==> config.mk <==
export PLATFORM = ihp-sg13g2
export DESIGN_NAME = ring_buffer_fifo
export DESIGN_NICKNAME = d
export VERILOG_FILES = /design/src/rtl/ring_fifo_pkg.sv /design/src/rtl/ring_ptr.sv /design/src/rtl/ring_buffer_fifo.sv
export SDC_FILE = /design/constraint.sdc
export NUM_CORES = 1
export LEC_CHECK = 0
export BUFFER_PORTS_ARGS = -buffer_cell sg13g2_buf_2
export CORE_MARGIN = 18
export CORE_UTILIZATION = 40
export CTS_BUF_LIST = sg13g2_buf_8 sg13g2_buf_16
export DETAILED_ROUTE_END_ITERATION = 7
export PLACE_DENSITY_LB_ADDON = 0.3
export SLEW_MARGIN = 20
export SYNTH_ARGS = -nofsm -noshare
export SYNTH_HDL_FRONTEND = slang
export SYNTH_SLANG_ARGS = --single-unit
==> constraint.sdc <==
create_clock -name clk -period 1.3 [get_ports clk]
set_clock_uncertainty 0.05 [all_clocks]
set_input_delay 0.065 -clock clk [delete_from_list [all_inputs] [get_ports clk]]
set_output_delay 0.065 -clock clk [all_outputs]
set_load 0.05 [all_outputs]
==> src/rtl/ring_fifo_pkg.sv <==
// rtl/ring_fifo_pkg.sv - shared types and width helpers for the ring buffer FIFO
package ring_fifo_pkg;

    typedef enum logic {OVF_DROP = 1'b0, OVF_OVERWRITE = 1'b1} ovf_mode_e;

    function automatic int ptr_w(input int depth);
        return ($clog2(depth) < 1) ? 1 : $clog2(depth);
    endfunction

    function automatic int cnt_w(input int depth);
        return $clog2(depth + 1);
    endfunction

endpackage

==> src/rtl/ring_ptr.sv <==
// rtl/ring_ptr.sv - ring pointer with flush, increment enable and wrap at DEPTH-1
module ring_ptr
    import ring_fifo_pkg::*;
#(
    parameter int DEPTH = 16,
    localparam int PW = ptr_w(DEPTH)
) (
    input  logic          clk,
    input  logic          rst,
    input  logic          clr,
    input  logic          inc,
    output logic [PW-1:0] ptr
);

    // Explicit wrap compare so non-power-of-two depths stay in range.
    always_ff @(posedge clk or posedge rst) begin
        if (rst) begin
            ptr <= '0;
        end else if (clr) begin
            ptr <= '0;
        end else if (inc) begin
            ptr <= (ptr == PW'(DEPTH - 1)) ? '0 : ptr + PW'(1);
        end
    end

endmodule

==> src/rtl/ring_buffer_fifo.sv <==
// rtl/ring_buffer_fifo.sv - single-clock FIFO with drop/overwrite overflow policy and level flags
module ring_buffer_fifo
    import ring_fifo_pkg::*;
#(
    parameter int DATA_W = 8,
    parameter int DEPTH  = 16,
    parameter int AF_LVL = 14,
    parameter int AE_LVL = 2,
    localparam int PW = ptr_w(DEPTH),
    localparam int CW = cnt_w(DEPTH)
) (
    input  logic              clk,
    input  logic              rst,
    input  logic              clr,
    input  logic              ovw_mode,
    input  logic              wen,
    input  logic [DATA_W-1:0] wdata,
    input  logic              ren,
    output logic [DATA_W-1:0] rdata,
    output logic [CW-1:0]     count,
    output logic              full,
    output logic              empty,
    output logic              almost_full,
    output logic              almost_empty,
    output logic              overflow,
    output logic              underflow
);

    if (DEPTH < 2) begin : g_depth_chk
        $error("ring_buffer_fifo: DEPTH must be >= 2");
    end
    if (AF_LVL < 1 || AF_LVL > DEPTH) begin : g_af_chk
        $error("ring_buffer_fifo: AF_LVL must be in 1..DEPTH");
    end
    if (AE_LVL < 0 || AE_LVL >= DEPTH) begin : g_ae_chk
        $error("ring_buffer_fifo: AE_LVL must be in 0..DEPTH-1");
    end

    logic [DATA_W-1:0] mem [DEPTH];
    logic [PW-1:0]     wptr;
    logic [PW-1:0]     rptr;
    logic              wr_inc;
    logic              rd_inc;
    logic              store;
    logic [CW-1:0]     count_nxt;
    logic              ovf_nxt;
    logic              udf_nxt;
    ovf_mode_e         mode;

    assign mode  = ovf_mode_e'(ovw_mode);
    assign full  = (count == CW'(DEPTH));
    assign empty = (count == '0);

    always_comb begin
        wr_inc    = 1'b0;
        rd_inc    = 1'b0;
        store     = 1'b0;
        count_nxt = count;
        ovf_nxt   = 1'b0;
        udf_nxt   = 1'b0;
        if (wen && !ren) begin
            if (!full) begin
                store     = 1'b1;
                wr_inc    = 1'b1;
                count_nxt = count + CW'(1);
            end else begin
                ovf_nxt = 1'b1;
                if (mode == OVF_OVERWRITE) begin
                    store  = 1'b1;
                    wr_inc = 1'b1;
                    rd_inc = 1'b1;
                end
            end
        end else if (ren && !wen) begin
            if (!empty) begin
                rd_inc    = 1'b1;
                count_nxt = count - CW'(1);
            end else begin
                udf_nxt = 1'b1;
            end
        end else if (wen && ren) begin
            store  = 1'b1;
            wr_inc = 1'b1;
            if (empty) begin
                // Nothing to pop yet: the write lands, the read is reported.
                count_nxt = count + CW'(1);
                udf_nxt   = 1'b1;
            end else begin
                rd_inc = 1'b1;
            end
        end
    end

    ring_ptr #(.DEPTH(DEPTH)) u_wptr (
        .clk (clk),
        .rst (rst),
        .clr (clr),
        .inc (wr_inc),
        .ptr (wptr)
    );

    ring_ptr #(.DEPTH(DEPTH)) u_rptr (
        .clk (clk),
        .rst (rst),
        .clr (clr),
        .inc (rd_inc),
        .ptr (rptr)
    );

    always_ff @(posedge clk) begin
        if (store && !clr) begin
            mem[wptr] <= wdata;
        end
    end

    always_ff @(posedge clk or posedge rst) begin
        if (rst) begin
            count     <= '0;
            overflow  <= 1'b0;
            underflow <= 1'b0;
        end else if (clr) begin
            count     <= '0;
            overflow  <= 1'b0;
            underflow <= 1'b0;
        end else begin
            count     <= count_nxt;
            overflow  <= ovf_nxt;
            underflow <= udf_nxt;
        end
    end

    assign rdata        = empty ? '0 : mem[rptr];
    assign almost_full  = (count >= CW'(AF_LVL));
    assign almost_empty = (count <= CW'(AE_LVL));

endmodule
==> results of run 1 <==
==> layout by cell type (no fill, tap or decap), types with 9 or more instances in the layout <==
master and instances:
inv_1 18, dlygate4sd3_1 11, tiehi 128, buf_1 37, mux2_1 131, mux4_1 40
dfrbpq_1 137, buf_8 75, buf_2 39, nor2_1 18, buf_16 20, nor2_2 9
==> flip-flops by register name, indices dropped and copies added (netlist names) <==
register	flops
count	5
overflow	1
u_rptr.ptr	4
underflow	1
mem	128
u_wptr.ptr	4
==> through the flow <==
| step | power [mW] | hold slack (ps) |
|---|---|---|
| 2_1_floorplan | 8.84 | 102 |
| 3_3_place_gp | 9.43 | 229 |
| 3_5_place_dp | 9.47 | 231 |
| 4_1_cts | 15.0 | 25.4 |
| 5_1_grt | 15.7 | 25.4 |
| 6_report | 15.2 | 37.6 |
==> path summary, 6_finish.rpt <==
path	end	slack, ps	cells past startpoint
setup / recovery	rdata[5]	-230	6
hold / removal	count[3]$_DFFE_PP0P_	40	2
setup reg to reg	mem[13][2]$_DFFE_PP_	-150	9
hold reg to reg	mem[7][6]$_DFFE_PP_	260	1
max in group asynchronous	u_rptr.ptr[0]$_DFFE_PP0P_	940	3
min in group clk	u_rptr.ptr[3]$_DFFE_PP0P_	100	6
==> critical path: stages, from the launching register on <==
cell and delay [ps]:
dfrbpq_1 180, buf_8 110, buf_16 90, mux4_1 250, mux4_1 200, and2_2 110
buf_8 90
==> power breakdown <==
| group | internal (mW) | switching (mW) | total, mW |
|---|---|---|---|
| clock | 3.68 | 1.58 | 5.26 |
| sequential | 6.57 | 0.164 | 6.73 |
| combinational | 1.81 | 1.40 | 3.21 |
==> cell type report <==
cell class / instances / area share [%]
clock buffers: 49 / 9.08
clock inverters: 15 / 0.493
inverters: 4 / 0.164
multi-input cells: 274 / 30.0
flip-flops and latches: 143 / 42.4
tie cells: 128 / 5.61
repair buffers: 137 / 12.3
==> logic make-up after synthesis <==
logic type             count (synthesis)
AO/OA/AOI/OAI                          6
XOR/XNOR                              10
other                                  1
flip-flops                           143
multiplexers                         172
AND/OR/NAND/NOR                       86
buffers and inverters                 60
==> layer usage <==
metal	up-vias	wire [um]
Metal5	-	0
Metal1	2278	-
Metal2	2009	12100
Metal4	0	302
Metal3	36	10100
==> timing repair <==
| item | 4_1_cts | 5_1_grt |
|---|---|---|
| pin swaps | 7 | 11 |
| gates resized for setup | 46 | 35 |
| hold buffers | 11 | 0 |
| setup buffers | 19 | 8 |
| endpoints found under the hold margin | 46 | 0 |
| setup endpoints to repair | 93 | 142 |
==> results.md, run 1 <==
* Setup ws final at -226 ps
* Failing checks: max-fanout violations, negative setup slack
* Final Cell Area at 16600 sq um
* Synth Register Bits at 143
* Most common flop cell mapped by yosys: dfrbpq_1
* Register area at 7020 sq um
* Count leader, synth: dfrbpq_1
* Port bufs at 32
* Cell taking the most area after synthesis: dfrbpq_1
* Post-route ant nets at 0
* Htree depth at 5
* Sequential area share after synthesis at 55.3%
* Metal4 usage at 0.0677%
* Netlist cell types at 30
* CP Launch Type: flip-flop
* Worst min-delay path class: in -> async
* Area grow syn2layout at 30.6%
* Final Setup Violations at 138
* Vias in the first global route at 4875
* Placed cell count at 654
* Via density at 5.76
* Total Wirelength at 22500 um
* Least-Margin Pin Slew at 375 ps
* Busiest grt layer: Metal2
* GR Util All Layers at 6.85%
* Total Neg Setup Slack at -9380 ps
* TritonCTS Buffers at 49
* # DRC at 0
* Fin crit share at 117%
* Syn. warnings at 1
* Critical path class: reg -> out
* Syn Inst Count at 478
* RSZ-0062 raised after global routing: yes
* Initial DRC Count at 200
* Max Cap Viol at 0
* Final HPWL DP at 16400 um
* Max FO, Critical Path at 7
* Wirelength per Cell at 30.0 um
* Area of the multi-input gates at 4970 sq um
* RR Startpoint: count[2]$_DFFE_PP0P_
* Static Leak at 1040 nW
* Synth top cells by count: dfrbpq_1, mux2_1, mux4_1, buf_2, nor2_1
* Die footprint at 45800 sq um
* Mux contribution to synthesized area at 30.9%
* I/O pin count at 33
* Top-area cell type share of the netlist area at 55.3%
* Clock transition at path regs at 30 ps
* Mean Syn Cell Area at 26.5 sq um
* GRT overflow at 0
* GR Util Metal2 at 16.7%
* Routed vias at 4323
* CTS tree: built
* Metal3 GRT Util at 11.2%
* Post-DP Area at 14000 sq um
* Worst-Skew Late Latency at 360 ps
* Max-fanout violation count at 1
* Largest net degree at the start of global routing at 17
* Fill count at 1563
* DIE WIDTH at 214 um
* Post-synthesis simple-gate area fraction at 6.28%
* Clock sink count at 143
* Mapped Area at 12700 sq um
* Status: finished, violations left
* Share of cells above drive strength 1 at 22.7%
* Die height at 214 um
* Worst setup path startpoint: u_rptr.ptr[0]$_DFFE_PP0P_
* Maximum clock insertion buffer count at 3
* Xor and xnor area share after synthesis at 1.15%
* Worst rel slew slack at 85.1%
* Tap Cells at 0
* Final Util at 53.6%
* First-pass detailed-route iteration total at 4
* First-pass GRT wire length at 35000 um
* Fmax at 0.655 GHz
* Final Hold Fails at 0
* Clk root buf: buf_8
* Top cells by area, synth: dfrbpq_1, mux2_1, mux4_1
* Initial antenna violation count at 0
* Crit path DAT at 1410 ps
* Final slew viol count at 0
* Largest family of logic cells by synthesized area: multiplexers
* Initial Util at 41.0%
* Setup WS pre-CTS at -72.5 ps
* Maximum VDD drop at 11.2 mV
* Power Density at 918 nW/um^2
* Cell Count, Final, Fillers Out at 750
* Critical Path RT at 1190 ps
* CP Capture Type: output port
* GP Congestion at 0.456
* Complex-gate fraction of the synthesized area at 0.429%
* Rows at 46
* Diode count at 0
* Final nets at 751
* Core Region at 30900 sq um
* Minimum clock period at 1530 ps
Power figures use the tool's default switching activity.
==> run 2, diff against run 1 <==
- ABC_AREA: default -> 1
==> results.md, run 2 <==
* Status: finished, violations left
* Failing checks: max-fanout violations, negative setup slack
* Most common flop cell mapped by yosys: dfrbpq_1
* Metal4 usage at 0.212%
* RR Endpoint: mem[10][1]$_DFFE_PP_
* GP Congestion at 0.436
* Final Cell Area at 18400 sq um
* Netlist cell types at 23
* Wirelength per Cell at 25.4 um
* Sequential area share after synthesis at 50.0%
* Die height at 223 um
* First-pass GRT wire length at 48300 um
* Syn Inst Count at 951
* CTS tree: built
* Max Cap Viol at 0
* Synth Register Bits at 143
* Clock transition at path regs at 30 ps
* Tap Cells at 0
* Final Setup Violations at 8
* Htree depth at 5
* Largest reg by FF count: mem
* Max FO, Critical Path at 8
* Critical Path RT at 1190 ps
* Post-DP Area at 15600 sq um
* Total Neg Setup Slack at -1880 ps
* Top cells by area, synth: dfrbpq_1, nand2_1, nand3_1
* Final slew viol count at 0
* Setup ws final at -256 ps
* Post-synthesis simple-gate area fraction at 35.4%
* First-pass detailed-route iteration total at 4
* Largest net degree at the start of global routing at 17
* Diode count at 0
* CP Launch Type: flip-flop
* Metal3 GRT Util at 14.5%
* Initial antenna violation count at 0
* Total Wirelength at 32100 um
* Die footprint at 49800 sq um
* Fin crit share at 120%
* Synth top cells by count: nand2_1, nand3_1, dfrbpq_1, nand2_2, a21oi_1
* Most common cell after layout, fill and taps aside: nand2_1
* Max-fanout violation count at 1
* I/O pin count at 33
* Top-area cell type share of the netlist area at 50.0%
* Mean Syn Cell Area at 14.7 sq um
* Critical Path End: rdata[3]
* Static Leak at 1140 nW
* Most frequent cells in the layout: nand2_1, nand3_1, dfrbpq_1, tiehi, buf_8
* Port bufs at 32
* Via density at 5.67
* Worst-Skew Late Latency at 380 ps
* Share of cells above drive strength 1 at 21.8%
* R2R depth at 11
* Core Region at 34600 sq um
* Register area at 7020 sq um
* RSZ-0062 raised after global routing: yes
* GRT overflow at 0
* Final Hold Fails at 0
* Area of the multi-input gates at 6070 sq um
* Busiest grt layer: Metal2
* Cell taking the most area after synthesis: dfrbpq_1
* Area grow syn2layout at 31.5%
* Initial DRC Count at 320
* Critical path class: reg -> out
* Maximum clock insertion buffer count at 3
* Syn. warnings at 1
* CP Capture Type: output port
* Final nets at 1265
* RR Startpoint: count[0]$_DFFE_PP0P_
* Worst min-delay path class: in -> async
* Worst setup path startpoint: u_rptr.ptr[0]$_DFFE_PP0P_
* Clock sink count at 143
* Minimum clock period at 1560 ps
* Slack of the worst reg-to-reg path at 50 ps
* Maximum VDD drop at 19.5 mV
* Xor and xnor area share after synthesis at 0.311%
* Vias in the first global route at 7202
* Worst rel slew slack at 90.2%
* GR Util Metal2 at 20.6%
* Crit path DAT at 1440 ps
* Rows at 49
* Post-route ant nets at 0
* Clk root buf: buf_8
* Count leader, synth: nand2_1
* Routed vias at 7162
* Initial Util at 40.5%
* TritonCTS Buffers at 49
* Least-Margin Pin Slew at 245 ps
* Fill count at 1926
* Max reg flops at 128
* # DRC at 0
* Largest family of logic cells by synthesized area: simple AND/OR/NAND/NOR gates
* Final HPWL DP at 23900 um
* Mux contribution to synthesized area at 0%
* Mapped Area at 14000 sq um
* Fmax at 0.643 GHz
* Power Density at 849 nW/um^2
* Complex-gate fraction of the synthesized area at 6.54%
* Biggest regs: mem x128, count x5
* DIE WIDTH at 223 um
* GR Util All Layers at 8.66%
-- run 2: logic make-up after synthesis --
group                  after synthesis
AO/OA/AOI/OAI                      101
other                                1
buffers and inverters              117
XOR/XNOR                             3
AND/OR/NAND/NOR                    586
flip-flops                         143
-- run 2: metrics by stage --
stage	hold WS [ps]	instances	worst slack (ps)	power, mW	util, %
6_report	43.8	1264	-256	15.6	53.3
5_1_grt	2.78	1264	-426	16.2	53.3
4_1_cts	33.1	1246	-277	15.5	51.5
3_5_place_dp	227	1162	-242	9.65	45.2
3_3_place_gp	223	1162	-246	9.62	45.2
2_1_floorplan	122	1078	-60.4	8.55	-
-- run 2: layout make-up --
class                      count  share of cell area [%]
inverter                      44                    1.40
timing repair buffer         195                    13.9
clock buffer                  49                    8.16
tie                          128                    5.04
clock inverter                15                   0.443
multi-input combinational    690                    32.9
sequential                   143                    38.1
-- run 2: report_power, final --
part	switching [mW]	internal, mW
clock	1.65	3.68
combinational	2.09	1.52
sequential	0.183	6.52
total	3.92	11.7
-- run 2: how the worst min path moves through the flow --
| stage | end | slack (ps) | cells after the start |
|---|---|---|---|
| after global placement | mem[8][1]$_DFFE_PP_ | 220 | 2 |
| after floorplan | mem[0][7]$_DFFE_PP_ | 120 | 2 |
| final | count[1]$_DFFE_PP0P_ | 40 | 2 |
| after global routing | count[1]$_DFFE_PP0P_ | 3 | 2 |
| after detailed placement | mem[8][1]$_DFFE_PP_ | 230 | 2 |
| after CTS | count[1]$_DFFE_PP0P_ | 30 | 2 |
-- run 2: worst max-delay path: stages (launching register included) --
cell and delay (ps):
dfrbpq_2 220, buf_8 120, buf_8 90, a21oi_1 80
nand2_1 100, nand3_1 110, nand3_1 120, a21oi_2 110
buf_8 110
-- run 2: layer usage --
metal | up-vias | routed length (um)
Metal1 | 3698 | -
Metal2 | 3264 | 16000
Metal3 | 194 | 14400
Metal4 | 6 | 1640
Metal5 | - | 56
-- run 2: timing repair --
item | CTS | global route
setup buffers | 7 | 20
setup endpoints to repair | 45 | 126
pin swaps | 19 | 54
hold endpoints to repair | 56 | 0
hold buffers | 13 | 0
gates resized for setup | 56 | 62
==> run 3, diff against run 2 <==
==> constraint.sdc (replaced) <==
create_clock -name clk -period 1.3 [get_ports clk]
set_clock_uncertainty 0.05 [all_clocks]
set_input_delay 0.195 -clock clk [delete_from_list [all_inputs] [get_ports clk]]
set_output_delay 0.195 -clock clk [all_outputs]
set_load 0.05 [all_outputs]
==> results.md, run 3 (same netlist as run 2, synthesis figures left out) <==
* Final slew viol count at 0
* Worst hold slack at 33.5 ps
* DIE WIDTH at 223 um
* Final HPWL DP at 23700 um
* Clock transition at path regs at 30 ps
* Routed vias at 7196
* CTS tree: built
* CP Launch Type: flip-flop
* Maximum clock insertion buffer count at 3
* Tap Cells at 0
* Biggest regs: mem x128, count x5
* RSZ-0062 raised after global routing: yes
* Vias in the first global route at 7038
* Die height at 223 um
* Via density at 5.61
* Fmax at 0.581 GHz
* Share of cells above drive strength 1 at 25.0%
* Final Hold Fails at 0
* Final Setup Violations at 12
* Crit-path cells: inv_4, buf_16, buf_4, buf_1, nand2b_1, nand3_1, nand3_1, nand3_1, a21oi_2, buf_8
* GR Util All Layers at 8.62%
* Worst rel slew slack at 92.0%
* Maximum VDD drop at 10.7 mV
* Setup ws final at -422 ps
* Status: finished, violations left
* Most common cell after layout, fill and taps aside: nand2_1
* Final nets at 1283
* Wirelength per Cell at 25.1 um
* I/O pin count at 33
* Worst min-delay path class: in -> reg
* First-pass GRT wire length at 47900 um
* CP Capture Type: output port
* Static Leak at 1130 nW
* Max Cap Viol at 0
* Htree depth at 5
* Die footprint at 49800 sq um
* GP Congestion at 0.494
* Power Density at 848 nW/um^2
* Largest reg by FF count: mem
* Diode count at 0
* Max FO, Critical Path at 6
* Worst-Skew Late Latency at 380 ps
* CP Buf/Inv Count at 5
* Fin crit share at 132%
* Minimum clock period at 1720 ps
* Core Region at 34600 sq um
* Worst path max stage delay at 260 ps
* Rows at 49
* Port bufs at 32
* First-pass detailed-route iteration total at 5
* Least-Margin Pin Slew at 201 ps
* Slowest-stage cell, CP: dfrbpq_2
* Max-fanout violation count at 1
* Clk root buf: buf_8
* Delay-heaviest family, CP: buffers and inverters
* Max reg flops at 128
* Initial DRC Count at 424
* Initial Util at 40.5%
* Cell Count, Final, Fillers Out at 1282
* # DRC at 0
* Initial antenna violation count at 0
* Fill count at 1898
* Post-route ant nets at 0
* Critical path class: reg -> out
* GRT overflow at 0
* Failing checks: max-fanout violations, negative setup slack
* Most frequent cells in the layout: nand2_1, nand3_1, dfrbpq_1, tiehi, nand2_2
* Most frequent CP cell: nand3_1
* Crit path DAT at 1480 ps
* Placed cell count at 1166
* TritonCTS Buffers at 49
* Largest net degree at the start of global routing at 17
* Total Wirelength at 32200 um
* Critical Path RT at 1050 ps
* Area grow syn2layout at 33.4%
* Clock sink count at 143
* Total power at 15.8 mW
[run 3: cell count changes in the layout (fill, tap and decap cells not counted), moves of 2 or more]
cell and change:
dlygate4sd3_1 -6, buf_4 +5, buf_8 +2, nor3_1 +2
nor3_2 -2, nand2_1 -41, buf_2 -2, nand2_2 +41
buf_1 +20
[run 3: metal layers]
layer | vias up | global-route usage, % | part of all wire, % | routed length [um]
Metal2 | 3230 | 21.5 | 52 | 16600
Metal4 | 0 | 0.150 | 4.8 | 1550
Metal3 | 229 | 13.7 | 44 | 14000
Metal5 | - | 0 | 0 | 0
Metal1 | 3737 | - | - | -
[run 3: worst paths after layout]
path	start	end	slack, ps	cells past startpoint
min in group asynchronous	rst	count[3]$_DFFE_PP0P_	110	2
max in group asynchronous	rst	u_rptr.ptr[0]$_DFFE_PP0P_	860	3
max	u_rptr.ptr[0]$_DFFE_PP0P_	rdata[3]	-420	10
max reg2reg	count[3]$_DFFE_PP0P_	count[3]$_DFFE_PP0P_	-250	17
min	ren	underflow$_DFF_PP0_	30	3
min reg2reg	mem[4][0]$_DFFE_PP_	mem[4][0]$_DFFE_PP_	230	2
[run 3: power by group]
group          internal, mW  switching, mW
clock                  3.68           1.64
sequential             6.52          0.205
combinational          1.70           2.10
total                  11.9           3.95
[run 3: cell type report]
class,count,area (sq um),area share (%)
Inverter,44,274,1.47
Sequential cell,143,7020,37.5
Tie cell,128,929,4.97
Clock buffer,49,1500,8.05
Multi-Input combinational cell,690,6210,33.2
Clock inverter,15,81.6,0.437
Timing Repair Buffer,213,2670,14.3
[run 3: what timing repair did]
action | 4_1_cts | 5_1_grt
hold endpoints to repair | 12 | 0
gates resized for setup | 57 | 107
pin swaps | 19 | 28
setup endpoints to repair | 39 | 113
setup buffers | 9 | 37
hold buffers | 7 | 0
[run 3: through the flow]
stage	setup WS (ps)	util, %	area, sq um	setup TNS (ps)
after global routing	-539	54.0	18700	-7170
final	-422	54.0	18700	-3390
after floorplan	-4.44	-	15000	-4.44
after detailed placement	-202	45.5	15700	-2290
after CTS	-434	51.7	17900	-3370
after global placement	-214	45.5	15700	-2030
[run 3: worst register-to-register path, stage delays in order (launching register included)]
cell      delay [ps]
dfrbpq_2         210
buf_1             90
buf_1             70
buf_1             70
buf_1             60
buf_1             70
buf_1             90
buf_1             90
buf_1             80
buf_1             60
buf_1             60
buf_1             70
buf_1             70
buf_1             70
buf_1             60
buf_1             70
nand2_1           60
nand2_1           40
